Note: the PDK is modified. The flow below ran on IHP SG13G2 with a modified .lib file, in which the cells' delays, pin capacitances and power were randomly rescaled. The results are therefore not those of the original IHP SG13G2. The other PDK files (.lef, .gds, wire RC) are unchanged.

### config.mk
export PLATFORM = ihp-sg13g2
export DESIGN_NAME = ps2_kbd_rx
export DESIGN_NICKNAME = d
export VERILOG_FILES = /design/src/rtl/ps2_kbd_rx.sv
export SDC_FILE = /design/constraint.sdc
export NUM_CORES = 1
export LEC_CHECK = 0
export BUFFER_PORTS_ARGS = -buffer_cell sg13g2_buf_2
export CORE_MARGIN = 20
export CORE_UTILIZATION = 35
export DETAILED_ROUTE_END_ITERATION = 8
export LIB_FILES = /design/modified/sg13g2_stdcell_typ_1p20V_25C.lib
export PLACE_DENSITY = 0.64
export SYNTH_ARGS = -nofsm -noshare
export SYNTH_HDL_FRONTEND = slang
export SYNTH_SLANG_ARGS = --single-unit
### constraint.sdc
create_clock -name clk_sys -period 0.95 [get_ports clk_sys]
set_input_delay 0.0475 -clock clk_sys [delete_from_list [all_inputs] [get_ports clk_sys]]
set_output_delay 0.0475 -clock clk_sys [all_outputs]
set_load 0.05 [all_outputs]
### src/rtl/ps2_kbd_rx.sv
// PS/2 keyboard receiver: synchronise, glitch-filter, deserialise and fold E0/F0/E1 prefixes into key events.
// Optional PS2RX_FIFO_EN adds a 4-entry event FIFO with key_ready handshake.
module ps2_kbd_rx #(
  parameter int unsigned FILTER  = 4,
  parameter int unsigned TIMEOUT = 2047
) (
  input  logic       clk_sys,
  input  logic       reset_n,
  input  logic       ps2_clk,
  input  logic       ps2_data,
  input  logic       key_ready,
  output logic       key_valid,
  output logic [7:0] key_code,
  output logic       key_ext,
  output logic       key_pressed,
  output logic       frame_err,
  output logic [7:0] err_cnt
);

  localparam int unsigned FW = $clog2(FILTER + 1);
  localparam int unsigned TW = $clog2(TIMEOUT + 1);

  typedef enum logic [1:0] {
    S_IDLE,
    S_DATA,
    S_PARITY,
    S_STOP
  } state_t;

  logic [1:0]    clk_sync;
  logic [1:0]    data_sync;
  logic          clk_s;
  logic          data_s;
  logic [FW-1:0] flt_cnt;
  logic          clk_flt;
  logic          fall;
  logic          fall_data;

  state_t        state;
  state_t        state_nxt;
  logic [2:0]    bit_cnt;
  logic [7:0]    shift;
  logic          par_bit;
  logic [TW-1:0] to_cnt;
  logic          to_hit;
  logic          fsm_err;
  logic          byte_ok;

  logic          byte_rdy;
  logic [7:0]    byte_q;
  logic          ext_flag;
  logic          brk_flag;
  logic [2:0]    skip;
  logic          ext_nxt;
  logic          brk_nxt;
  logic [2:0]    skip_nxt;
  logic          ev_valid;
  logic [7:0]    ev_code;
  logic          ev_ext;
  logic          ev_pressed;
  logic          drop;

  assign clk_s  = clk_sync[1];
  assign data_s = data_sync[1];

  always_ff @(posedge clk_sys or negedge reset_n) begin
    if (!reset_n) begin
      clk_sync  <= '1;
      data_sync <= '1;
    end else begin
      clk_sync  <= {clk_sync[0], ps2_clk};
      data_sync <= {data_sync[0], ps2_data};
    end
  end

  // Filtered clock flips on the FILTER-th consecutive cycle of disagreement; the fall strobe is registered with its data sample.
  always_ff @(posedge clk_sys or negedge reset_n) begin
    if (!reset_n) begin
      flt_cnt   <= '0;
      clk_flt   <= 1'b1;
      fall      <= 1'b0;
      fall_data <= 1'b1;
    end else begin
      fall      <= 1'b0;
      fall_data <= data_s;
      if (clk_s == clk_flt) begin
        flt_cnt <= '0;
      end else if (flt_cnt == FW'(FILTER - 1)) begin
        clk_flt <= clk_s;
        flt_cnt <= '0;
        fall    <= clk_flt;
      end else begin
        flt_cnt <= flt_cnt + 1'b1;
      end
    end
  end

  assign to_hit = (to_cnt == TW'(TIMEOUT - 1));

  always_comb begin
    state_nxt = state;
    fsm_err   = 1'b0;
    byte_ok   = 1'b0;
    case (state)
      S_IDLE: begin
        if (fall) begin
          if (!fall_data) state_nxt = S_DATA;
          else            fsm_err   = 1'b1;
        end
      end
      S_DATA: begin
        if (fall && bit_cnt == 3'd7) state_nxt = S_PARITY;
      end
      S_PARITY: begin
        if (fall) state_nxt = S_STOP;
      end
      S_STOP: begin
        if (fall) begin
          state_nxt = S_IDLE;
          if (fall_data && (^{shift, par_bit})) byte_ok = 1'b1;
          else                                  fsm_err = 1'b1;
        end
      end
      default: state_nxt = S_IDLE;
    endcase
    if (state != S_IDLE && !fall && to_hit) begin
      state_nxt = S_IDLE;
      fsm_err   = 1'b1;
    end
  end

  always_ff @(posedge clk_sys or negedge reset_n) begin
    if (!reset_n) begin
      state    <= S_IDLE;
      bit_cnt  <= '0;
      shift    <= '0;
      par_bit  <= 1'b0;
      to_cnt   <= '0;
      byte_rdy <= 1'b0;
      byte_q   <= '0;
    end else begin
      state    <= state_nxt;
      byte_rdy <= byte_ok;
      if (byte_ok) byte_q <= shift;
      if (state == S_IDLE || fall) to_cnt <= '0;
      else if (!to_hit)            to_cnt <= to_cnt + 1'b1;
      if (fall) begin
        case (state)
          S_IDLE:   bit_cnt <= '0;
          S_DATA: begin
            shift   <= {fall_data, shift[7:1]};
            bit_cnt <= bit_cnt + 1'b1;
          end
          S_PARITY: par_bit <= fall_data;
          default:  ;
        endcase
      end
    end
  end

  always_comb begin
    ext_nxt    = ext_flag;
    brk_nxt    = brk_flag;
    skip_nxt   = skip;
    ev_valid   = 1'b0;
    ev_code    = byte_q;
    ev_ext     = ext_flag;
    ev_pressed = ~brk_flag;
    if (byte_rdy) begin
      if (skip != 3'd0) begin
        // Pause sequence: the remaining bytes are swallowed, the last one yields a single Pause make.
        skip_nxt = skip - 3'd1;
        if (skip == 3'd1) begin
          ev_valid   = 1'b1;
          ev_code    = 8'h77;
          ev_ext     = 1'b1;
          ev_pressed = 1'b1;
        end
      end else begin
        case (byte_q)
          8'hE0:   ext_nxt  = 1'b1;
          8'hF0:   brk_nxt  = 1'b1;
          8'hE1:   skip_nxt = 3'd7;
          default: begin
            ev_valid = 1'b1;
            ext_nxt  = 1'b0;
            brk_nxt  = 1'b0;
          end
        endcase
      end
    end
  end

  always_ff @(posedge clk_sys or negedge reset_n) begin
    if (!reset_n) begin
      ext_flag <= 1'b0;
      brk_flag <= 1'b0;
      skip     <= '0;
    end else begin
      ext_flag <= ext_nxt;
      brk_flag <= brk_nxt;
      skip     <= skip_nxt;
    end
  end

`ifdef PS2RX_FIFO_EN
  logic [9:0] fifo_mem [4];
  logic [1:0] wr_ptr;
  logic [1:0] rd_ptr;
  logic [2:0] fifo_cnt;
  logic       pop;
  logic       push;
  logic       full;

  assign full = (fifo_cnt == 3'd4);
  assign pop  = key_valid && key_ready;
  assign push = ev_valid && (!full || pop);
  assign drop = ev_valid && full && !pop;

  assign key_valid                        = (fifo_cnt != 3'd0);
  assign {key_ext, key_pressed, key_code} = fifo_mem[rd_ptr];

  always_ff @(posedge clk_sys or negedge reset_n) begin
    if (!reset_n) begin
      for (int unsigned i = 0; i < 4; i++) fifo_mem[i] <= '0;
      wr_ptr   <= '0;
      rd_ptr   <= '0;
      fifo_cnt <= '0;
    end else begin
      if (push) begin
        fifo_mem[wr_ptr] <= {ev_ext, ev_pressed, ev_code};
        wr_ptr           <= wr_ptr + 1'b1;
      end
      if (pop) rd_ptr <= rd_ptr + 1'b1;
      case ({push, pop})
        2'b10:   fifo_cnt <= fifo_cnt + 1'b1;
        2'b01:   fifo_cnt <= fifo_cnt - 1'b1;
        default: ;
      endcase
    end
  end
`else
  logic unused_key_ready;
  assign unused_key_ready = key_ready;
  assign drop             = 1'b0;

  always_ff @(posedge clk_sys or negedge reset_n) begin
    if (!reset_n) begin
      key_valid   <= 1'b0;
      key_code    <= '0;
      key_ext     <= 1'b0;
      key_pressed <= 1'b0;
    end else begin
      key_valid <= ev_valid;
      if (ev_valid) begin
        key_code    <= ev_code;
        key_ext     <= ev_ext;
        key_pressed <= ev_pressed;
      end
    end
  end
`endif

  always_ff @(posedge clk_sys or negedge reset_n) begin
    if (!reset_n) begin
      frame_err <= 1'b0;
      err_cnt   <= '0;
    end else begin
      frame_err <= fsm_err | drop;
      if ((fsm_err | drop) && err_cnt != 8'hFF) err_cnt <= err_cnt + 1'b1;
    end
  end

endmodule

### ihp-sg13g2_excerpts/config.mk
# From ihp-sg13g2/config.mk (excerpt)
# A value set with ?= is a default, which the design's own settings replace.
export DONT_USE_CELLS += \
sg13g2_lgcp_1 \
sg13g2_sighold \
sg13g2_slgcp_1 \
sg13g2_dfrbp_2
export IO_PLACER_V ?= Metal2
export IO_PLACER_H ?= Metal3
export MIN_ROUTING_LAYER    ?= Metal2
export MAX_ROUTING_LAYER    ?= Metal5
### ihp-sg13g2_excerpts/tech.lef
# From ihp-sg13g2/lef/sg13g2_tech.lef (excerpt)
LAYER Metal1
  TYPE ROUTING ;
  DIRECTION HORIZONTAL ;
  PITCH 0.42 ;
  WIDTH 0.16 ;
END Metal1
LAYER Metal2
  TYPE ROUTING ;
  DIRECTION VERTICAL ;
  PITCH 0.48 ;
  WIDTH 0.20 ;
END Metal2
LAYER Metal3
  TYPE ROUTING ;
  DIRECTION HORIZONTAL ;
  PITCH 0.42 ;
  WIDTH 0.20 ;
END Metal3
LAYER Metal4
  TYPE ROUTING ;
  DIRECTION VERTICAL ;
  PITCH 0.48 ;
  WIDTH 0.20 ;
END Metal4
LAYER Metal5
  TYPE ROUTING ;
  DIRECTION HORIZONTAL ;
  PITCH 0.42 ;
  WIDTH 0.20 ;
END Metal5
# From ihp-sg13g2/lef/sg13g2_stdcell.lef (excerpt)
SITE CoreSite
  CLASS CORE ;
  SIZE 0.48 BY 3.78 ;
END CoreSite
### ihp-sg13g2_excerpts/setRC.tcl
# From ihp-sg13g2/setRC.tcl (excerpt)
# Resistance in kohm and capacitance in pF, per um of wire. Final timing uses extracted values instead.
set_layer_rc -layer Metal2 -resistance 2.53519E-03 -capacitance 1.69121E-04
set_layer_rc -layer Metal3 -resistance 1.54329E-03 -capacitance 1.82832E-04
set_layer_rc -layer Metal4 -resistance 6.31424E-04 -capacitance 1.66454E-04
set_layer_rc -layer Metal5 -resistance 6.84051E-04 -capacitance 8.57431E-05
set_wire_rc -signal -resistance 2.07259E-03 -capacitance 1.73072E-04
set_wire_rc -clock -resistance 2.48603E-03 -capacitance 1.44812E-04
### ihp-sg13g2_excerpts/modified/cells.lib
/* modified .lib: these are not the original PDK's values */
/* An excerpt, not the whole library; the values are the modified ones that the flow read. Cells:
   for some kinds of gate, the type with the most instances after synthesis of run 1. Some cells of
   the worst setup path after layout of run 1 are included. Some of that path's arcs have their
   delay table, with only the index points near the path's slews and loads. Of an arc's conditions,
   only those that set its delay on the path are kept. The other tables are samples, cut to their
   first index points. Other cells, attributes and tables are omitted. */
/* /design/modified/sg13g2_stdcell_typ_1p20V_25C.lib (modified) */
library (sg13g2_stdcell_typ_1p20V_25C) {
  delay_model : table_lookup;
  capacitive_load_unit (1,pf);
  leakage_power_unit : "1pW";
  time_unit : "1ns";
  voltage_unit : "1V";
  input_threshold_pct_fall : 50;
  input_threshold_pct_rise : 50;
  nom_voltage : 1.2;
  output_threshold_pct_fall : 50;
  output_threshold_pct_rise : 50;
  slew_lower_threshold_pct_fall : 20;
  slew_lower_threshold_pct_rise : 20;
  slew_upper_threshold_pct_fall : 80;
  slew_upper_threshold_pct_rise : 80;
  power_lut_template (POWER_7x7ds1) {
    variable_1 : input_transition_time;
    variable_2 : total_output_net_capacitance;
  }
  lu_table_template (TIMING_DELAY_7x7ds1) {
    variable_1 : input_net_transition;
    variable_2 : total_output_net_capacitance;
  }
  power_lut_template (passive_POWER_7x1ds1) {
    variable_1 : input_transition_time;
  }
  cell (sg13g2_a221oi_1) {
    area : 14.5152;
    pin (Y) {
      direction : "output";
      function : "!((A1*A2)+(B1*B2)+C1)";
      timing () {
        related_pin : "A1";
        timing_sense : negative_unate;
        timing_type : combinational;
        when : "(A2 * B1 * !B2 * !C1)";
        cell_rise (TIMING_DELAY_7x7ds1) {
          index_1 ("0.0186, 0.0966");
          index_2 ("0.001, 0.0234");
          values ( \
            "0.0939752, 0.270468", \
            "0.118921, 0.297264" \
          );
        }
      }
    }
    pin (A1) {
      direction : "input";
      capacitance : 0.00406417;
      rise_capacitance : 0.00402951;
      fall_capacitance : 0.00409883;
    }
    pin (A2) {
      direction : "input";
      capacitance : 0.00411338;
      rise_capacitance : 0.00417954;
      fall_capacitance : 0.00404724;
    }
    pin (B1) {
      direction : "input";
      capacitance : 0.00400661;
      rise_capacitance : 0.00399521;
      fall_capacitance : 0.004018;
    }
    pin (B2) {
      direction : "input";
      capacitance : 0.00413821;
      rise_capacitance : 0.00422679;
      fall_capacitance : 0.00404964;
    }
    pin (C1) {
      direction : "input";
      capacitance : 0.00391258;
      rise_capacitance : 0.00401872;
      fall_capacitance : 0.00380645;
    }
  }
  cell (sg13g2_a22oi_1) {
    area : 10.8486;
    cell_leakage_power : 99.9828;
    pin (Y) {
      direction : "output";
      function : "!((A1*A2)+(B1*B2))";
    }
    pin (A1) {
      direction : "input";
      capacitance : 0.00425195;
      rise_capacitance : 0.00422038;
      fall_capacitance : 0.00428351;
    }
    pin (A2) {
      direction : "input";
      capacitance : 0.0042411;
      rise_capacitance : 0.00431147;
      fall_capacitance : 0.00417073;
    }
    pin (B1) {
      direction : "input";
      capacitance : 0.00416188;
      rise_capacitance : 0.00434982;
      fall_capacitance : 0.00397396;
    }
    pin (B2) {
      direction : "input";
      capacitance : 0.00413108;
      rise_capacitance : 0.00421794;
      fall_capacitance : 0.00404424;
    }
  }
  cell (sg13g2_and2_1) {
    area : 9.072;
    cell_leakage_power : 123.849;
    pin (X) {
      direction : "output";
      function : "(A*B)";
      timing () {
        related_pin : "A";
        timing_sense : positive_unate;
        timing_type : combinational;
        cell_rise (TIMING_DELAY_7x7ds1) {
          index_1 ("0.0186, 0.0966, 0.174");
          index_2 ("0.001, 0.0234");
          values ( \
            "0.0550269, 0.112118", \
            "0.0817444, 0.139643", \
            "0.0992771, 0.157862" \
          );
        }
      }
    }
    pin (A) {
      direction : "input";
      capacitance : 0.00383927;
      rise_capacitance : 0.003842;
      fall_capacitance : 0.00383652;
    }
    pin (B) {
      direction : "input";
      capacitance : 0.00382954;
      rise_capacitance : 0.00391014;
      fall_capacitance : 0.00374894;
    }
  }
  cell (sg13g2_buf_1) {
    area : 7.2576;
    pin (X) {
      direction : "output";
      function : "A";
      timing () {
        related_pin : "A";
        timing_sense : positive_unate;
        timing_type : combinational;
        cell_fall (TIMING_DELAY_7x7ds1) {
          index_1 ("0.0186, 0.0966, 0.174");
          index_2 ("0.001, 0.0234, 0.039");
          values ( \
            "0.0368888, 0.0755237, 0.0999418", \
            "0.0598369, 0.0994952, 0.123959", \
            "0.0737947, 0.114425, 0.138965" \
          );
        }
      }
    }
    pin (A) {
      direction : "input";
      capacitance : 0.00271607;
      rise_capacitance : 0.00275128;
      fall_capacitance : 0.00268086;
    }
  }
  cell (sg13g2_buf_4) {
    area : 14.5152;
    cell_leakage_power : 374.463;
    pin (X) {
      direction : "output";
      function : "A";
    }
    pin (A) {
      direction : "input";
      capacitance : 0.00444258;
      rise_capacitance : 0.00463104;
      fall_capacitance : 0.00425413;
    }
  }
  cell (sg13g2_dfrbpq_1) {
    area : 48.9888;
    cell_leakage_power : 444.149;
    pin (Q) {
      direction : "output";
      function : "IQ";
    }
    pin (CLK) {
      direction : "input";
      capacitance : 0.00396064;
      rise_capacitance : 0.00424617;
      fall_capacitance : 0.00362752;
      internal_power () {
        rise_power (passive_POWER_7x1ds1) {
          index_1 ("0.0186, 0.0966");
          values ( \
            "0.0113782, 0.0109803" \
          );
        }
      }
    }
    pin (D) {
      direction : "input";
      capacitance : 0.00203006;
      rise_capacitance : 0.00201563;
      fall_capacitance : 0.0020445;
    }
    pin (RESET_B) {
      direction : "input";
      capacitance : 0.00727392;
      rise_capacitance : 0.00728812;
      fall_capacitance : 0.00726208;
    }
    ff (IQ,IQN) {
      clear : "RESET_B'";
      clocked_on : "CLK";
      next_state : "D";
    }
  }
  cell (sg13g2_dfrbpq_2) {
    area : 50.8032;
    pin (Q) {
      direction : "output";
      function : "IQ";
      timing () {
        related_pin : "CLK";
        timing_sense : non_unate;
        timing_type : rising_edge;
        cell_rise (TIMING_DELAY_7x7ds1) {
          index_1 ("0.0186, 0.0966, 0.174");
          index_2 ("0.001, 0.0468");
          values ( \
            "0.117235, 0.167471", \
            "0.14352, 0.193749", \
            "0.1615, 0.211719" \
          );
        }
      }
    }
    pin (CLK) {
      direction : "input";
      capacitance : 0.00397406;
      rise_capacitance : 0.00426007;
      fall_capacitance : 0.00364037;
    }
    pin (D) {
      direction : "input";
      capacitance : 0.00203529;
      rise_capacitance : 0.00202106;
      fall_capacitance : 0.00204953;
    }
    pin (RESET_B) {
      direction : "input";
      capacitance : 0.00733693;
      rise_capacitance : 0.00735174;
      fall_capacitance : 0.00732459;
    }
    ff (IQ,IQN) {
      clear : "RESET_B'";
      clocked_on : "CLK";
      next_state : "D";
    }
  }
  cell (sg13g2_inv_1) {
    area : 5.4432;
    cell_leakage_power : 35.2818;
    pin (Y) {
      direction : "output";
      function : "!(A)";
      timing () {
        related_pin : "A";
        timing_sense : negative_unate;
        timing_type : combinational;
        cell_rise (TIMING_DELAY_7x7ds1) {
          index_1 ("0.0186, 0.0966");
          index_2 ("0.001, 0.0234, 0.039");
          values ( \
            "0.0133671, 0.055183, 0.0832891", \
            "0.0258917, 0.0827964, 0.112022" \
          );
        }
      }
    }
    pin (A) {
      direction : "input";
      capacitance : 0.00309685;
      rise_capacitance : 0.00315274;
      fall_capacitance : 0.00304097;
    }
  }
  cell (sg13g2_mux2_1) {
    area : 18.144;
    cell_leakage_power : 165.047;
    pin (X) {
      direction : "output";
      function : "(!S*A0)+(S*A1)";
      internal_power () {
        related_pin : "S";
        rise_power (POWER_7x7ds1) {
          index_1 ("0.0186, 0.0966, 0.174");
          index_2 ("0.001, 0.0234");
          values ( \
            "0.00753372, 0.00784962", \
            "0.00745791, 0.00775779", \
            "0.00743201, 0.00767313" \
          );
        }
      }
    }
    pin (A0) {
      direction : "input";
      capacitance : 0.00280836;
      rise_capacitance : 0.00285124;
      fall_capacitance : 0.00276546;
    }
    pin (A1) {
      direction : "input";
      capacitance : 0.00291346;
      rise_capacitance : 0.00295617;
      fall_capacitance : 0.00287074;
    }
    pin (S) {
      direction : "input";
      capacitance : 0.00510081;
      rise_capacitance : 0.00514756;
      fall_capacitance : 0.00505407;
    }
  }
  cell (sg13g2_mux2_2) {
    area : 19.9584;
    pin (X) {
      direction : "output";
      function : "(!S*A0)+(S*A1)";
      timing () {
        related_pin : "S";
        timing_sense : negative_unate;
        timing_type : combinational;
        when : "(A0 * !A1)";
        cell_fall (TIMING_DELAY_7x7ds1) {
          index_1 ("0.0186, 0.0966");
          index_2 ("0.001, 0.0468, 0.078");
          values ( \
            "0.11997, 0.178916, 0.207443", \
            "0.144988, 0.204122, 0.232502" \
          );
        }
      }
    }
    pin (A0) {
      direction : "input";
      capacitance : 0.0027998;
      rise_capacitance : 0.00283967;
      fall_capacitance : 0.00275993;
    }
    pin (A1) {
      direction : "input";
      capacitance : 0.00290402;
      rise_capacitance : 0.00294403;
      fall_capacitance : 0.00286402;
    }
    pin (S) {
      direction : "input";
      capacitance : 0.0050926;
      rise_capacitance : 0.00513949;
      fall_capacitance : 0.00504571;
    }
  }
  cell (sg13g2_nand2_1) {
    area : 7.2576;
    cell_leakage_power : 49.5598;
    pin (Y) {
      direction : "output";
      function : "!(A*B)";
      timing () {
        related_pin : "A";
        timing_sense : negative_unate;
        timing_type : combinational;
        cell_rise (TIMING_DELAY_7x7ds1) {
          index_1 ("0.0186, 0.0966");
          index_2 ("0.001, 0.0234, 0.039");
          values ( \
            "0.0215821, 0.0825173, 0.123591", \
            "0.0415203, 0.123037, 0.165576" \
          );
        }
      }
    }
    pin (A) {
      direction : "input";
      capacitance : 0.00354969;
      rise_capacitance : 0.003601;
      fall_capacitance : 0.00349839;
    }
    pin (B) {
      direction : "input";
      capacitance : 0.00366309;
      rise_capacitance : 0.00380812;
      fall_capacitance : 0.00351805;
    }
  }
  cell (sg13g2_nor2_1) {
    area : 7.2576;
    cell_leakage_power : 72.9727;
    pin (Y) {
      direction : "output";
      function : "!(A+B)";
      timing () {
        related_pin : "A";
        timing_sense : negative_unate;
        timing_type : combinational;
        cell_rise (TIMING_DELAY_7x7ds1) {
          index_1 ("0.0186, 0.0966");
          index_2 ("0.001, 0.0234, 0.039");
          values ( \
            "0.0390115, 0.160813, 0.244307", \
            "0.0610179, 0.189757, 0.273533" \
          );
        }
      }
      internal_power () {
        related_pin : "B";
        rise_power (POWER_7x7ds1) {
          index_1 ("0.0186, 0.0966, 0.174");
          index_2 ("0.001, 0.0234, 0.039");
          values ( \
            "0.00193233, 0.00229375, 0.00229592", \
            "0.00186016, 0.00207464, 0.00210536", \
            "0.00199346, 0.0020555, 0.00207197" \
          );
        }
      }
    }
    pin (A) {
      direction : "input";
      capacitance : 0.00307109;
      rise_capacitance : 0.0030423;
      fall_capacitance : 0.00309987;
    }
    pin (B) {
      direction : "input";
      capacitance : 0.00294825;
      rise_capacitance : 0.0030227;
      fall_capacitance : 0.00287379;
    }
  }
  cell (sg13g2_o21ai_1) {
    area : 9.072;
    cell_leakage_power : 146.902;
    pin (Y) {
      direction : "output";
      function : "!((A1+A2)*B1)";
      timing () {
        related_pin : "A1";
        timing_sense : negative_unate;
        timing_type : combinational;
        cell_rise (TIMING_DELAY_7x7ds1) {
          index_1 ("0.0186, 0.0966, 0.174");
          index_2 ("0.001, 0.0234");
          values ( \
            "0.0481259, 0.161011", \
            "0.0686508, 0.184343", \
            "0.0819965, 0.204311" \
          );
        }
      }
    }
    pin (A1) {
      direction : "input";
      capacitance : 0.00407958;
      rise_capacitance : 0.00419166;
      fall_capacitance : 0.00396749;
    }
    pin (A2) {
      direction : "input";
      capacitance : 0.00404213;
      rise_capacitance : 0.00426832;
      fall_capacitance : 0.00381593;
    }
    pin (B1) {
      direction : "input";
      capacitance : 0.00388365;
      rise_capacitance : 0.00399254;
      fall_capacitance : 0.00377476;
    }
  }
  cell (sg13g2_or3_1) {
    area : 12.7008;
    cell_leakage_power : 67.0577;
    pin (X) {
      direction : "output";
      function : "(A+B+C)";
    }
    pin (A) {
      direction : "input";
      capacitance : 0.00267206;
      rise_capacitance : 0.00268295;
      fall_capacitance : 0.00266117;
    }
    pin (B) {
      direction : "input";
      capacitance : 0.00260346;
      rise_capacitance : 0.00264131;
      fall_capacitance : 0.00256561;
    }
    pin (C) {
      direction : "input";
      capacitance : 0.00247517;
      rise_capacitance : 0.00257437;
      fall_capacitance : 0.00237598;
    }
  }
  cell (sg13g2_or3_2) {
    area : 14.5152;
    pin (X) {
      direction : "output";
      function : "(A+B+C)";
      timing () {
        related_pin : "C";
        timing_sense : positive_unate;
        timing_type : combinational;
        cell_fall (TIMING_DELAY_7x7ds1) {
          index_1 ("0.0186, 0.0966");
          index_2 ("0.001, 0.0468");
          values ( \
            "0.082404, 0.133424", \
            "0.0990786, 0.149991" \
          );
        }
      }
    }
    pin (A) {
      direction : "input";
      capacitance : 0.00266326;
      rise_capacitance : 0.0026718;
      fall_capacitance : 0.00265471;
    }
    pin (B) {
      direction : "input";
      capacitance : 0.00259719;
      rise_capacitance : 0.00263302;
      fall_capacitance : 0.00256135;
    }
    pin (C) {
      direction : "input";
      capacitance : 0.00246861;
      rise_capacitance : 0.00256985;
      fall_capacitance : 0.00236737;
    }
  }
  cell (sg13g2_xnor2_1) {
    area : 14.5152;
    cell_leakage_power : 138.285;
    pin (Y) {
      direction : "output";
      function : "!(A^B)";
      timing () {
        related_pin : "A";
        timing_sense : non_unate;
        timing_type : combinational;
        cell_rise (TIMING_DELAY_7x7ds1) {
          index_1 ("0.0186, 0.0966, 0.174");
          index_2 ("0.001, 0.0234");
          values ( \
            "0.0446048, 0.15286", \
            "0.067189, 0.179238", \
            "0.0812187, 0.202021" \
          );
        }
      }
    }
    pin (A) {
      direction : "input";
      capacitance : 0.00798294;
      rise_capacitance : 0.00803007;
      fall_capacitance : 0.00793581;
    }
    pin (B) {
      direction : "input";
      capacitance : 0.0072254;
      rise_capacitance : 0.00725565;
      fall_capacitance : 0.00719515;
    }
  }
}
# results with the modified .lib
== Word level (Yosys, flattened, before mapping) ==
Index checks and enable logic that the tools add are counted.

* Register bits: 69
* Bits of input ports: 5
* Output and inout port bits: 20
* Word-level logic and storage cells: 114

* $add $sub $neg: 5
* Equality and inequality tests: 18
* Mux-type cells: 40
* Bitwise gates (word level): 5
* Reductions and logical operators: 24

{| class="wikitable"
|+ Operators by type and width
! kind !! number
|-
| == test 8 bit, second input constant || 3
|-
| two-way mux 8 bit || 3
|-
| two-way mux 11 bit || 2
|-
| two-way mux 1 bit || 20
|-
| inequality test 3 bit, second input constant || 5
|-
| two-way mux 2 bit || 6
|-
| two-way mux 3 bit || 4
|-
| adder 11 x 1 -> 11 bit, second input constant || 1
|-
| == test 11 bit, second input constant || 1
|-
| AND reduction 2 bit || 5
|-
| XOR reduction 9 bit || 1
|-
| adder 8 x 1 -> 8 bit, second input constant || 1
|-
| inequality test 8 bit, second input constant || 1
|-
| one-hot mux 2 bit (4 select lines) || 1
|-
| adder 3 x 1 -> 3 bit, second input constant || 2
|-
| one-hot mux 1 bit (2 select lines) || 3
|-
| one-hot mux 3 bit (2 select lines) || 1
|-
| AND reduction 3 bit || 2
|-
| nonzero test 2 bit || 3
|-
| logical AND 1 bit || 5
|-
| NOT 1 bit || 5
|-
| AND reduction 5 bit || 1
|-
| == test 2 bit, second input constant || 2
|-
| OR reduction 2 bit || 2
|-
| 12 further kinds || 12
|}

== Longest topological paths before layout ==
Gate-level depths: netlist of run 1.

* Word-level depth: 7
* Gate-level depth with buffers: 8
* Gate-level depth less buffers: 6

== Least setup slack after synthesis of run 1 ==
No wires, ideal clock.

* Path kind: flip-flop to flip-flop
* Start point: reg err_cnt[0]
* End point: reg err_cnt[1]
* Library setup time: 0.096 ns
* Arrival time: 0.889 ns
* Required time: 0.854 ns
* Setup slack: -0.035 ns
* Cell stages (with the launch flop): 6
* Buffers on the path: 0
* Path through: dfrbpq_1 and3_1 nand3_1 nor2_1 nor2_1 a221oi_1

* Cells in the longest elaborated chain, start to end: 2

{| class="wikitable"
|+ Ends and longest elaborated chain
! item !! RTL line !! RTL
|-
| from (decl) || 17 || <nowiki>output logic [7:0] err_cnt</nowiki>
|-
| from (signal assigned) || 270 || <nowiki>if ((fsm_err | drop) && err_cnt != 8'hFF) err_cnt <= err_cnt + 1'b1;</nowiki>
|-
| parallel branches: the longest is 2 deep, another holds adder 8 x 1 -> 8 bit || n/a ||
|}

Several ways; the timed one is not identified.
A chain may end at the register's enable or synchronous reset.

== Worst setup path in the final report of run 1 ==
* Start point: reg shift[0]
* End point: reg err_cnt[3]

* Cells in the longest elaborated chain, start to end: 7

{| class="wikitable"
|+ Ends and longest elaborated chain
! item !! RTL line !! RTL
|-
| from (decl) || 42 || <nowiki>logic [7:0] shift;</nowiki>
|-
| from (signal assigned) || 151 || <nowiki>shift <= {fall_data, shift[7:1]};</nowiki>
|-
| XOR reduction 9 bit || 120 || <nowiki>if (fall_data && (^{shift, par_bit})) byte_ok = 1'b1;</nowiki>
|-
| logical AND 1 bit || 120 ||
|-
| two-way mux 1 bit || 120 ||
|-
| two-way mux 1 bit || 118 || <nowiki>if (fall) begin</nowiki>
|-
| one-hot mux 1 bit (2 select lines) || 104 || <nowiki>case (state)</nowiki>
|-
| two-way mux 1 bit || 126 || <nowiki>if (state != S_IDLE && !fall && to_hit) begin</nowiki>
|-
| logical AND 1 bit || 270 ||
|}

No other way between the ends.

== Cells and area after synthesis of run 1, for the excerpt's cell types ==
{| class="wikitable"
|+ Instances and area
! cell type !! number !! area of all instances (um^2)
|-
| dfrbpq_1 || 69 || 3380.2
|-
| nor2_1 || 34 || 246.8
|-
| inv_1 || 27 || 147.0
|-
| nand2_1 || 17 || 123.4
|-
| a22oi_1 || 15 || 162.7
|-
| mux2_1 || 14 || 254.0
|-
| xnor2_1 || 13 || 188.7
|-
| o21ai_1 || 12 || 108.9
|-
| and2_1 || 5 || 45.4
|-
| mux2_2 || 4 || 79.8
|-
| a221oi_1 || 4 || 58.1
|-
| buf_4 || 2 || 29.0
|-
| buf_1 || 2 || 14.5
|-
| or3_1 || 1 || 12.7
|-
| types not in the excerpt (17) || 63 || 687.7
|-
| total || 282 || 5538.8
|}

== Slew, load and delay along the final worst setup path of run 1 ==
With extracted wires. A load is pins plus wire; the timer also models wire resistance, so a delay can differ from the table's value at that load.

* Path kind: flip-flop to flip-flop
* Launch clock arrival: 0.2410 ns

{| class="wikitable"
|+ Arc by arc
! cell type !! arc !! edges !! wire delay to the input (ns) !! input slew (ns) !! load (pF) !! arc delay (ns) !! arrival at the output (ns)
|-
| dfrbpq_2 || CLK -> Q || rise -> rise || 0.0000 || 0.0243 || 0.0123 || 0.1315 || 0.3725
|-
| xnor2_1 || A -> Y || rise -> rise || 0.0001 || 0.0271 || 0.0090 || 0.0860 || 0.4586
|-
| xnor2_1 || A -> Y || rise -> rise || 0.0001 || 0.0828 || 0.0086 || 0.1008 || 0.5595
|-
| xnor2_1 || B -> Y || rise -> rise || 0.0000 || 0.0850 || 0.0101 || 0.1050 || 0.6646
|-
| mux2_2 || S -> X || rise -> fall || 0.0001 || 0.0950 || 0.0078 || 0.1532 || 0.8178
|-
| or3_2 || C -> X || fall -> fall || 0.0001 || 0.0322 || 0.0379 || 0.1260 || 0.9439
|-
| buf_1 || A -> X || fall -> fall || 0.0005 || 0.0557 || 0.0052 || 0.0552 || 0.9996
|-
| a221oi_1 || A1 -> Y || fall -> rise || 0.0000 || 0.0188 || 0.0031 || 0.1109 || 1.1106
|}

* Arrival time: 1.1106 ns
* Required time: 1.0922 ns
* Setup slack: -0.0184 ns

# results with the modified .lib
==> impl_metrics.prom, run 1 <==
# TYPE chip_impl_metric gauge
chip_impl_metric{name="postPlaceCellArea",unit="um^2"} 6142
chip_impl_info{name="timing_worst_setup_path_type",value="reg2reg"} 1
chip_impl_metric{name="std_cell_rows",unit=""} 32
chip_impl_metric{name="finish.net_count",unit=""} 387
chip_impl_metric{name="clock_path_buffers",unit=""} 2
chip_impl_metric{name="first_pass_grt_wire_length",unit="mm"} 13.69
chip_impl_metric{name="cts.sink_count",unit=""} 69
chip_impl_metric{name="tightestPinTransition",unit="ns"} 0.2005
chip_impl_info{name="tritoncts",value="done"} 1
chip_impl_info{name="worst_min_delay_path_category",value="in2reg"} 1
chip_impl_metric{name="fill_cells",unit=""} 889
chip_impl_metric{name="number_of_well_taps",unit=""} 0
chip_impl_info{name="synth_top_area_cell",value="dfrbpq_1"} 1
chip_impl_metric{name="finalCriticalPeriod",unit="ns"} 0.9684
chip_impl_info{name="cell_by_cell_listing_of_the_critical_path",value="xnor2_1 > xnor2_1 > xnor2_1 > mux2_2 > or3_2 > buf_1 > a221oi_1"} 1
chip_impl_metric{name="n_antenna_cell",unit=""} 0
chip_impl_metric{name="pre_repair_dr_iteration_count",unit=""} 4
chip_impl_metric{name="synth_top_cell_area_share",unit="%"} 61.03
chip_impl_metric{name="wl_metal4",unit="um"} 18
chip_impl_metric{name="worstPathArrival",unit="ns"} 1.11
chip_impl_metric{name="wire_per_inst",unit="um"} 20.98
chip_impl_info{name="violations_in_the_final_reports",value="max-fanout violations, negative setup slack"} 1
chip_impl_info{name="ys_top_cells_by_area",value="dfrbpq_1, mux2_1, nor2_1"} 1
chip_impl_metric{name="route.detailed.vias_per_inst",unit=""} 5.596
chip_impl_info{name="clock_tree.root_cell",value="buf_4"} 1
chip_impl_metric{name="total_leakage_power",unit="nW"} 453.8
chip_impl_metric{name="avgSynthCellArea",unit="um^2"} 19.64
chip_impl_metric{name="drv_cap",unit=""} 0
chip_impl_metric{name="drt_first_iter_violations",unit=""} 54
chip_impl_metric{name="grt.overflow.total",unit=""} 0
chip_impl_info{name="synthMostInstantiatedCell",value="dfrbpq_1"} 1
chip_impl_metric{name="ys_ff_latch",unit=""} 69
chip_impl_metric{name="grt_pass1_vias",unit=""} 2300
chip_impl_metric{name="grt_util_all_layers",unit="%"} 4.316
chip_impl_metric{name="fmax",unit="GHz"} 1.033
chip_impl_metric{name="yosysWarningCount",unit=""} 1
chip_impl_metric{name="antenna_found_initial",unit=""} 0
chip_impl_metric{name="pre_cts_slack",unit="ns"} -0.09677
chip_impl_metric{name="timing.critical_path.fanout_max",unit=""} 8
chip_impl_metric{name="clk_pin_slew_worst_paths",unit="ns"} 0.02
chip_impl_metric{name="largest_net_degree_at_the_start_of_global_routing",unit=""} 17
chip_impl_metric{name="cp_slowest_stage_delay",unit="ns"} 0.15
chip_impl_metric{name="maximum_ir_drop_on_the_vdd_rail",unit="mV"} 10.82
chip_impl_metric{name="detailroute.wirelength.metal3",unit="mm"} 3.727
chip_impl_metric{name="clock_buffers_created_by_tritoncts",unit=""} 17
chip_impl_metric{name="worst_ep_required_time",unit="ns"} 1.09
chip_impl_metric{name="die_h",unit="um"} 165.8
chip_impl_info{name="worst_setup_path_start_kind",value="flop"} 1
chip_impl_metric{name="layout_cell_share_with_drive_strength_beyond_1",unit="%"} 20.81
chip_impl_metric{name="initial_core_util",unit="%"} 36.55
chip_impl_metric{name="mappedNetlistNets",unit=""} 287
chip_impl_info{name="critical_path.endpoint_type",value="flop"} 1
chip_impl_metric{name="synth.distinct_cells",unit=""} 31
chip_impl_metric{name="ctsHtreeMaxLevel",unit=""} 4
chip_impl_metric{name="clkLatencyLatePin",unit="ns"} 0.24
chip_impl_metric{name="final.period_utilization",unit="%"} 101.9
chip_impl_metric{name="io_buffer_count",unit=""} 23
chip_impl_metric{name="ys_seq_area_share",unit="%"} 61.03
chip_impl_metric{name="postLayoutSetupSlackWorst",unit="ns"} -0.01837
chip_impl_metric{name="ant_nets",unit=""} 0
chip_impl_metric{name="finalClockSkew",unit="ns"} 0.003704
chip_impl_metric{name="gp_congestion",unit=""} 0.5058
chip_impl_metric{name="hpwlAfterDp",unit="mm"} 5.931
chip_impl_metric{name="core_area",unit="um^2"} 15150
chip_impl_metric{name="die_wd",unit="um"} 165.8
chip_impl_metric{name="timing_hold_violations_final",unit=""} 0
chip_impl_metric{name="drt_drc_violations_left",unit=""} 0
chip_impl_metric{name="routed_wl",unit="mm"} 8.268
chip_impl_metric{name="boundaryPins",unit=""} 25
chip_impl_metric{name="setup_viol",unit=""} 9
chip_impl_info{name="synthTopCellsByCount",value="dfrbpq_1, nor2_1, inv_1"} 1
chip_impl_metric{name="relative_slew_margins",unit="%"} 92.00
chip_impl_info{name="status",value="finished with violations"} 1
chip_impl_metric{name="finish.instance_area",unit="um^2"} 6838
chip_impl_metric{name="post_synth_instance_area",unit="um^2"} 5539
chip_impl_metric{name="fanout_violations",unit=""} 1
chip_impl_metric{name="syn2layout_area_growth",unit="%"} 23.45
chip_impl_metric{name="detail_route.wirelength.metal2",unit="mm"} 4.522
chip_impl_metric{name="synth_cells",unit=""} 282
chip_impl_metric{name="maxSlewViolCount",unit=""} 0
chip_impl_info{name="rsz0062_at_grt",value="yes"} 1
chip_impl_metric{name="detailroute.via_count",unit=""} 2205
chip_impl_info{name="synth_top_flop_cell",value="dfrbpq_1"} 1
chip_impl_info{name="cp_common_cell",value="xnor2_1"} 1
chip_impl_metric{name="die-area",unit="um^2"} 27490
chip_impl_metric{name="power-per-cell-area",unit="nW/um^2"} 1138
chip_impl_info{name="slowest_cell_on_the_critical_path",value="mux2_2"} 1
power by group:
group          switching (mW)  total [mW]  internal, mW
combinational           0.347       0.588         0.242
sequential              0.179        4.57          4.39
clock                    1.02        2.63          1.61
total                    1.54        7.78          6.24
registers in the layout, indices dropped and copies added, names as in the netlist, 3 cells and up:
| name | cells |
|---|---|
| bit_cnt | 3 |
| err_cnt | 8 |
| key_code | 8 |
| to_cnt | 11 |
| flt_cnt | 3 |
| skip | 3 |
| byte_q | 8 |
| shift | 8 |
layer usage:
layer   part of all wire (%)  up-vias  global-route usage, %
Metal4                  0.22        0                      0
Metal3                    45       10                  7.184
Metal5                     0        -                      0
Metal1                     -     1235                      -
Metal2                    55      960                  10.44
worst max-delay path: cells and delay by family (launching register included):
kind	cells	cell delay, ns
multiplexers	1	0.15
XOR/XNOR	3	0.30
AND/OR/NAND/NOR	1	0.13
flip-flops	1	0.13
buffers and inverters	1	0.06
AO/OA/AOI/OAI	1	0.11
timing repair:
action,in CTS,in global routing
pin swaps,9,7
setup buffers,3,2
setup endpoints to repair,14,17
gates resized for setup,2,6
hold buffers,3,0
endpoints found under the hold margin,4,0
cell usage in the layout (no fill, tap or decap), drive strengths merged, types with 7 or more instances in the layout:
cell,instances
xnor2,13
xor2,7
nor2,35
a22oi,15
o21ai,12
dfrbpq,69
nand2,17
inv,27
nor3,9
nand3,8
a21oi,8
mux2,18
buf,115
stage by stage:
stage	utilization, %	power [mW]	hold WS [ns]	cells	TNS (ns)
after detailed placement	40.53	5.173	0.1227	355	-0.6800
after global placement	40.53	5.148	0.1220	355	-0.5394
after global routing	45.13	8.042	0.1080	394	-1.015
after CTS	44.82	7.836	0.1162	392	-0.1389
final	45.13	7.785	0.1286	394	-0.07829
after floorplan	-	4.956	0.08274	282	0
path summary, 6_finish.rpt:
path	startpoint	to	slack, ns	cells past startpoint
hold / removal	ps2_data	data_sync[0]	0.13	3
setup / recovery	shift[0]	err_cnt[3]	-0.02	7
setup reg to reg	shift[0]	err_cnt[3]	-0.02	7
max in group asynchronous	reset_n	frame_err	0.43	4
min in group asynchronous	reset_n	fall	0.23	2
hold reg to reg	clk_sync[0]	clk_sync[1]	0.13	0
final cells by class:
type | instances | area [um^2] | area share, %
inverter | 27 | 147.0 | 2.149
timing repair buffer | 87 | 765.7 | 11.20
multi-input combinational | 180 | 1956 | 28.60
sequential | 69 | 3397 | 49.67
clock buffer | 31 | 573.4 | 8.384
logic make-up (layout without fill, tap and decap cells):
family | Yosys count | in the layout | synth area share (%)
muxes | 18 | 18 | 6.027
DFF | 69 | 69 | 61.03
and+or+nand+nor | 99 | 99 | 15.49
buffers and inverters | 33 | 145 | 4.029
AOI/OAI and AO/OA | 43 | 43 | 8.179
xor gates and xnor gates | 20 | 20 | 5.241
(Power assumes the default switching activity.)
==> run 2: changes to the inputs <==
--- a/config.mk
+++ b/config.mk
@@ -5,7 +5,9 @@
 export SDC_FILE = /design/constraint.sdc
 export NUM_CORES = 1
 export LEC_CHECK = 0
+export ABC_AREA = 1
 export BUFFER_PORTS_ARGS = -buffer_cell sg13g2_buf_2
+export CORE_ASPECT_RATIO = 0.7
 export CORE_MARGIN = 20
 export CORE_UTILIZATION = 35
 export DETAILED_ROUTE_END_ITERATION = 8
# results with the modified .lib
==> run 2 against run 1 <==
The flow still finishes with violations (max-fanout violations, negative setup slack); critical path depth increased by 6; wire length increased by 2.4%; synthesized area decreased by 0.88%; maximum frequency rose by 0.55%; final cell count is 7.6% higher; sequential power increased by 5.3%; worst hold slack improved by 0.0043 ns; synthesized cell count grew 13%; register-to-register slack barely moved; clock skew increased by 0.0018 ns; critical path type unchanged.
==> impl_metrics.prom, run 2 <==
# TYPE chip_impl_metric gauge
chip_impl_metric{name="wire_per_inst",unit="um"} 19.97
chip_impl_metric{name="setup_viol",unit=""} 6
chip_impl_metric{name="layout_cell_share_with_drive_strength_beyond_1",unit="%"} 22.88
chip_impl_metric{name="worstPathArrival",unit="ns"} 1.09
chip_impl_metric{name="initial_core_util",unit="%"} 36.04
chip_impl_metric{name="power-per-cell-area",unit="nW/um^2"} 1382
chip_impl_metric{name="relative_slew_margins",unit="%"} 91.79
chip_impl_metric{name="largest_register_ff_count",unit=""} 11
chip_impl_metric{name="tightestPinTransition",unit="ns"} 0.2059
chip_impl_metric{name="ys_ff_latch",unit=""} 69
chip_impl_info{name="violations_in_the_final_reports",value="max-fanout violations, negative setup slack"} 1
chip_impl_metric{name="first_pass_grt_wire_length",unit="mm"} 13.83
chip_impl_metric{name="die_wd",unit="um"} 189.7
chip_impl_metric{name="die-area",unit="um^2"} 27470
chip_impl_metric{name="drv_cap",unit=""} 0
chip_impl_metric{name="ant_nets",unit=""} 0
chip_impl_metric{name="pre_repair_dr_iteration_count",unit=""} 4
chip_impl_metric{name="io_buffer_count",unit=""} 23
chip_impl_info{name="status",value="finished with violations"} 1
chip_impl_metric{name="clock_buffers_created_by_tritoncts",unit=""} 17
chip_impl_metric{name="hold-path-cell-count",unit=""} 0
chip_impl_metric{name="worstRegToRegCells",unit=""} 13
chip_impl_metric{name="syn2layout_area_growth",unit="%"} 30.93
chip_impl_info{name="synth_top_flop_cell",value="dfrbpq_1"} 1
chip_impl_info{name="synth_top_area_cell",value="dfrbpq_1"} 1
chip_impl_metric{name="finish.instance_area",unit="um^2"} 7189
chip_impl_metric{name="wl_metal4",unit="um"} 132
chip_impl_metric{name="avgSynthCellArea",unit="um^2"} 17.16
chip_impl_info{name="final_common_cell",value="dfrbpq_1"} 1
chip_impl_metric{name="std_cell_rows",unit=""} 27
chip_impl_metric{name="dp.cells",unit=""} 382
chip_impl_metric{name="timing.critical_path.fanout_max",unit=""} 7
chip_impl_metric{name="postLayoutSetupSlackWorst",unit="ns"} -0.01303
chip_impl_metric{name="ctsHtreeMaxLevel",unit=""} 4
chip_impl_info{name="most-common-layout-cells",value="dfrbpq_1, inv_1, buf_1"} 1
chip_impl_info{name="worst_min_delay_path_category",value="reg2reg"} 1
chip_impl_info{name="top_register",value="to_cnt"} 1
chip_impl_metric{name="finish.net_count",unit=""} 417
chip_impl_metric{name="grt_util_all_layers",unit="%"} 4.316
chip_impl_info{name="tritoncts",value="done"} 1
chip_impl_metric{name="routed_wl",unit="mm"} 8.467
chip_impl_metric{name="gp_congestion",unit=""} 0.4821
chip_impl_metric{name="number_of_well_taps",unit=""} 0
chip_impl_metric{name="maxSlewViolCount",unit=""} 0
chip_impl_metric{name="largest_net_degree_at_the_start_of_global_routing",unit=""} 17
chip_impl_metric{name="detail_route.wirelength.metal2",unit="mm"} 4.175
chip_impl_metric{name="postPlaceCellArea",unit="um^2"} 6047
chip_impl_metric{name="post_synth_instance_area",unit="um^2"} 5490
chip_impl_metric{name="synth_cells",unit=""} 320
chip_impl_info{name="synthTopCellsByCount",value="dfrbpq_1, inv_1, nand2_1"} 1
chip_impl_metric{name="finalCriticalPeriod",unit="ns"} 0.9630
chip_impl_info{name="timing_worst_setup_path_type",value="reg2reg"} 1
chip_impl_metric{name="ys_seq_area_share",unit="%"} 61.57
chip_impl_metric{name="mappedNetlistNets",unit=""} 325
chip_impl_metric{name="yosysWarningCount",unit=""} 1
chip_impl_metric{name="synth_top_cell_area_share",unit="%"} 61.57
chip_impl_metric{name="clk_pin_slew_worst_paths",unit="ns"} 0.02
chip_impl_metric{name="n_antenna_cell",unit=""} 0
chip_impl_metric{name="finalClockSkew",unit="ns"} 0.005542
chip_impl_metric{name="fmax",unit="GHz"} 1.038
chip_impl_metric{name="worst_ep_required_time",unit="ns"} 1.07
chip_impl_metric{name="cts.sink_count",unit=""} 69
chip_impl_info{name="rsz0062_at_grt",value="yes"} 1
chip_impl_metric{name="maximum_ir_drop_on_the_vdd_rail",unit="mV"} 21.91
chip_impl_metric{name="drt_first_iter_violations",unit=""} 101
chip_impl_metric{name="hpwlAfterDp",unit="mm"} 6.140
chip_impl_metric{name="core_area",unit="um^2"} 15240
chip_impl_metric{name="synth.distinct_cells",unit=""} 27
chip_impl_metric{name="grt.overflow.total",unit=""} 0
chip_impl_metric{name="fin_cells",unit=""} 424
chip_impl_metric{name="drt_drc_violations_left",unit=""} 0
chip_impl_metric{name="clkLatencyLatePin",unit="ns"} 0.21
chip_impl_metric{name="timing_hold_violations_final",unit=""} 0
chip_impl_metric{name="grt_pass1_vias",unit=""} 2424
chip_impl_metric{name="fin_setup_tns",unit="ns"} -0.03412
chip_impl_info{name="worst_setup_path_start_kind",value="flop"} 1
chip_impl_metric{name="fanout_violations",unit=""} 1
chip_impl_metric{name="boundaryPins",unit=""} 25
chip_impl_info{name="ys_top_cells_by_area",value="dfrbpq_1, o21ai_1, inv_1"} 1
chip_impl_metric{name="clock_path_buffers",unit=""} 2
chip_impl_info{name="clock_tree.root_cell",value="buf_8"} 1
chip_impl_metric{name="die_h",unit="um"} 144.8
chip_impl_metric{name="route.detailed.vias_per_inst",unit=""} 5.495
chip_impl_metric{name="final.period_utilization",unit="%"} 101.4
chip_impl_info{name="critical_path.endpoint_type",value="flop"} 1
chip_impl_metric{name="detailroute.wirelength.metal3",unit="mm"} 4.159
chip_impl_info{name="synthMostInstantiatedCell",value="dfrbpq_1"} 1
chip_impl_metric{name="antenna_found_initial",unit=""} 0
chip_impl_metric{name="total_leakage_power",unit="nW"} 456.7
chip_impl_metric{name="detailroute.via_count",unit=""} 2330
[run 2: cell count changes after synthesis, moves of 4 or more]
cell      change
nand4_1       -4
a21oi_1       +6
nor2_2        +5
o21ai_1      +24
mux2_2        -4
nand2_1      +24
xnor2_1       -5
a221oi_1      -4
inv_1        +28
or3_1         +7
mux2_1       -14
a22oi_1       -7
[run 2: repair_timing]
item	in CTS	in global routing
pin swaps	5	6
setup buffers	4	4
hold endpoints to repair	3	0
hold buffers	3	0
resized for setup	8	12
setup endpoints to repair	7	25
[run 2: metrics by stage]
step / total power, mW / utilization (%) / worst slack (ns) / hold slack (ns)
6_report: 9.937 / 47.18 / -0.01303 / 0.1330
5_1_grt: 10.27 / 47.18 / -0.08204 / 0.1336
3_3_place_gp: 5.819 / 39.69 / 0.01759 / 0.1223
3_5_place_dp: 5.850 / 39.69 / -0.03406 / 0.1255
2_1_floorplan: 5.498 / - / 0.009838 / 0.08274
4_1_cts: 9.980 / 46.59 / -0.003109 / 0.1334
[run 2: routing by layer]
| metal | global-route usage [%] | vias up | part of all wire [%] |
|---|---|---|---|
| Metal5 | 0 | - | 0 |
| Metal4 | 0 | 0 | 1.6 |
| Metal3 | 7.973 | 24 | 49 |
| Metal2 | 9.412 | 1024 | 49 |
| Metal1 | - | 1282 | - |
[run 2: power breakdown]
group          switching, mW  internal, mW  total [mW]
Combinational          0.731         0.341        1.07
Clock                   1.28          2.78        4.06
Sequential             0.204          4.61        4.81
Total                   2.21          7.72        9.94
[run 2: final timing paths]
| path | start | end | slack, ns |
|---|---|---|---|
| min in group asynchronous | reset_n | key_pressed | 0.27 |
| max reg2reg | shift[7] | byte_q[2] | -0.01 |
| min | clk_sync[0] | clk_sync[1] | 0.13 |
| max | shift[7] | byte_q[2] | -0.01 |
| min reg2reg | clk_sync[0] | clk_sync[1] | 0.13 |
| max in group asynchronous | reset_n | to_cnt[7] | 0.40 |
[run 2: cells by family after synthesis]
family / after synthesis / share of synthesized area (%)
compound gates: 60 / 10.34
xor+xnor: 12 / 3.173
flops: 69 / 61.57
buf+inv: 60 / 6.378
simple gates: 119 / 18.54
[run 2: layout make-up]
cell class	instances	area, um^2
repair buffers	77	754.8
clock buffers	31	930.8
multi-input cells	191	1804
fillers	869	8047
inverters	56	310.3
flip-flops and latches	69	3389
[run 2: worst max-delay path, cell delays in order, from the launching register on]
cell      delay [ns]
dfrbpq_2        0.13
or2_1           0.07
nand2_2         0.05
nor2b_1         0.05
or3_1           0.07
nand2_2         0.04
nor2b_1         0.06
o21ai_1         0.08
buf_1           0.06
nor2_2          0.07
buf_8           0.07
buf_16          0.05
nand2_1         0.05
o21ai_1         0.03
==> run 3: changes to the inputs <==
==> constraint.sdc (replaced) <==
create_clock -name clk_sys -period 0.95 [get_ports clk_sys]
set_input_delay 0.19 -clock clk_sys [delete_from_list [all_inputs] [get_ports clk_sys]]
set_output_delay 0.19 -clock clk_sys [all_outputs]
set_load 0.05 [all_outputs]
# results with the modified .lib
==> run 3 against run 2 <==
The run still ends with max-fanout violations, negative setup slack unresolved; sequential power is essentially flat; combinational power grew 4%; die area is the same; count of clock-buffer cells in the layout shrank 3; worst hold slack lost 0.082 ns; clock skew grew 0.0086 ns; critical path type unchanged.
==> impl_metrics.prom, run 3 (synthesis gave the netlist of run 2 again) <==
# TYPE chip_impl_metric gauge
chip_impl_metric{name="io_buffer_count",unit=""} 23
chip_impl_metric{name="tightestPinTransition",unit="ns"} 0.2089
chip_impl_metric{name="maximum_ir_drop_on_the_vdd_rail",unit="mV"} 30.89
chip_impl_metric{name="clock_buffers_created_by_tritoncts",unit=""} 17
chip_impl_metric{name="timing.critical_path.fanout_max",unit=""} 6
chip_impl_metric{name="postLayoutSetupSlackWorst",unit="ns"} -0.006958
chip_impl_metric{name="cts.sink_count",unit=""} 69
chip_impl_metric{name="fin_hold_ws",unit="ns"} 0.05073
chip_impl_info{name="final_common_cell",value="dfrbpq_1"} 1
chip_impl_metric{name="relative_slew_margins",unit="%"} 91.67
chip_impl_info{name="worst_min_delay_path_category",value="in2reg"} 1
chip_impl_info{name="slowest_cell_on_the_critical_path",value="dfrbpq_2"} 1
chip_impl_metric{name="layout_cell_share_with_drive_strength_beyond_1",unit="%"} 27.08
chip_impl_info{name="critical_path.endpoint_type",value="flop"} 1
chip_impl_metric{name="antenna_found_initial",unit=""} 0
chip_impl_metric{name="clock_path_buffers",unit=""} 2
chip_impl_metric{name="gp_congestion",unit=""} 0.4838
chip_impl_metric{name="die_wd",unit="um"} 189.7
chip_impl_info{name="violations_in_the_final_reports",value="max-fanout violations, negative setup slack"} 1
chip_impl_metric{name="ctsHtreeMaxLevel",unit=""} 4
chip_impl_metric{name="grt_util_metal2",unit="%"} 10.24
chip_impl_metric{name="fanout_violations",unit=""} 1
chip_impl_metric{name="core_area",unit="um^2"} 15240
chip_impl_info{name="cell_by_cell_listing_of_the_critical_path",value="or2_2 > nand2_2 > nor2_2 > or3_1 > nand2_2 > nor2b_2 > o21ai_1 > a21oi_2 > buf_4 > o21ai_1 > nand2_1"} 1
chip_impl_info{name="tritoncts",value="done"} 1
chip_impl_metric{name="syn2layout_area_growth",unit="%"} 32.09
chip_impl_metric{name="initial_core_util",unit="%"} 36.04
chip_impl_info{name="timing_worst_setup_path_type",value="reg2reg"} 1
chip_impl_metric{name="detailroute.via_count",unit=""} 2296
chip_impl_metric{name="maxSlewViolCount",unit=""} 0
chip_impl_metric{name="global_route.usage.metal3",unit="%"} 7.873
chip_impl_metric{name="clk_pin_slew_worst_paths",unit="ns"} 0.02
chip_impl_info{name="most-common-layout-cells",value="dfrbpq_1, inv_1, o21ai_1"} 1
chip_impl_info{name="clock_tree.root_cell",value="buf_8"} 1
chip_impl_info{name="rsz0062_at_grt",value="yes"} 1
chip_impl_metric{name="routed_wl",unit="mm"} 8.828
chip_impl_metric{name="setup_viol",unit=""} 4
chip_impl_metric{name="first_pass_grt_wire_length",unit="mm"} 14.23
chip_impl_metric{name="drv_cap",unit=""} 0
chip_impl_metric{name="drt_drc_violations_left",unit=""} 0
chip_impl_info{name="status",value="finished with violations"} 1
chip_impl_info{name="worst_setup_path_start_kind",value="flop"} 1
chip_impl_metric{name="grt_pass1_vias",unit=""} 2480
chip_impl_metric{name="boundaryPins",unit=""} 25
chip_impl_metric{name="final.period_utilization",unit="%"} 100.7
chip_impl_metric{name="grt_util_all_layers",unit="%"} 4.478
chip_impl_metric{name="power-per-cell-area",unit="nW/um^2"} 1375
chip_impl_metric{name="wire_per_inst",unit="um"} 20.97
chip_impl_metric{name="grt.overflow.total",unit=""} 0
chip_impl_metric{name="number_of_well_taps",unit=""} 0
chip_impl_metric{name="fin_setup_tns",unit="ns"} -0.01489
chip_impl_metric{name="cp_slowest_stage_delay",unit="ns"} 0.13
chip_impl_metric{name="finalClockSkew",unit="ns"} 0.01416
chip_impl_metric{name="n_antenna_cell",unit=""} 0
chip_impl_metric{name="route.detailed.vias_per_inst",unit=""} 5.454
chip_impl_metric{name="use_metal4",unit="%"} 0.04843
chip_impl_metric{name="largest_register_ff_count",unit=""} 11
chip_impl_metric{name="clkLatencyLatePin",unit="ns"} 0.22
chip_impl_info{name="top_register",value="to_cnt"} 1
chip_impl_metric{name="largest_net_degree_at_the_start_of_global_routing",unit=""} 17
chip_impl_metric{name="total_leakage_power",unit="nW"} 452.0
chip_impl_metric{name="timing_hold_violations_final",unit=""} 0
chip_impl_metric{name="hpwlAfterDp",unit="mm"} 6.431
chip_impl_metric{name="worst_ep_required_time",unit="ns"} 1.08
chip_impl_metric{name="finish.net_count",unit=""} 417
chip_impl_metric{name="ant_nets",unit=""} 0
chip_impl_metric{name="finalCriticalPeriod",unit="ns"} 0.9570
chip_impl_metric{name="pre_repair_dr_iteration_count",unit=""} 4
chip_impl_metric{name="die-area",unit="um^2"} 27470
chip_impl_info{name="globalRoute.busiestLayer",value="Metal2"} 1
chip_impl_metric{name="std_cell_rows",unit=""} 27
chip_impl_metric{name="drt_first_iter_violations",unit=""} 77
chip_impl_metric{name="worstPathArrival",unit="ns"} 1.09
chip_impl_metric{name="fmax",unit="GHz"} 1.045
chip_impl_metric{name="die_h",unit="um"} 144.8
## run 3: per-stage QoR
step / worst slack (ns) / instance area [um^2] / util [%] / power [mW] / std cells
final: -0.006958 / 7252 / 47.60 / 9.973 / 421
after global routing: -0.08054 / 7252 / 47.60 / 10.31 / 421
after CTS: -0.02707 / 7103 / 46.62 / 10.01 / 419
after detailed placement: -0.04497 / 6145 / 40.34 / 5.878 / 389
after global placement: 0.001857 / 6145 / 40.34 / 5.823 / 389
after floorplan: 0.009838 / 5499 / - / 5.498 / 320
## run 3: power breakdown
part	switching [mW]	internal [mW]	total [mW]
Combinational	0.752	0.354	1.11
Sequential	0.220	4.61	4.83
Clock	1.29	2.74	4.04
## run 3: final cells by class
class	count	area [um^2]
multi-input cells	191	1847
inverters	56	312.1
flip-flops and latches	69	3395
clock buffers	28	909.0
fillers	883	7983
repair buffers	77	789.3
## run 3: critical path: cells and delay by family, from the launching register on
family	cells	cell delay [ns]
compound gates	3	0.29
buf+inv	1	0.08
flops	1	0.13
simple gates	7	0.37
## run 3: worst paths after layout
path	from	to	slack [ns]	depth (start not counted)
max	shift[7]	err_cnt[1]	-0.007	11
min	ps2_data	data_sync[0]	0.05	2
max reg2reg	shift[7]	err_cnt[1]	-0.007	11
min reg2reg	data_sync[0]	data_sync[1]	0.13	0
max in group asynchronous	reset_n	data_sync[0]	0.54	3
min in group asynchronous	reset_n	shift[2]	0.17	1
## run 3: metal layers
metal / wire (um) / part of all wire, % / up-vias
Metal3: 4078 / 46 / 29
Metal5: 0 / 0 / -
Metal2: 4591 / 52 / 990
Metal1: - / - / 1277
Metal4: 159 / 1.8 / 0
## run 3: what timing repair did
action | in CTS | in global routing
resized for setup | 11 | 28
setup buffers | 2 | 2
hold buffers | 0 | 0
pin swaps | 7 | 6
setup endpoints to repair | 16 | 30
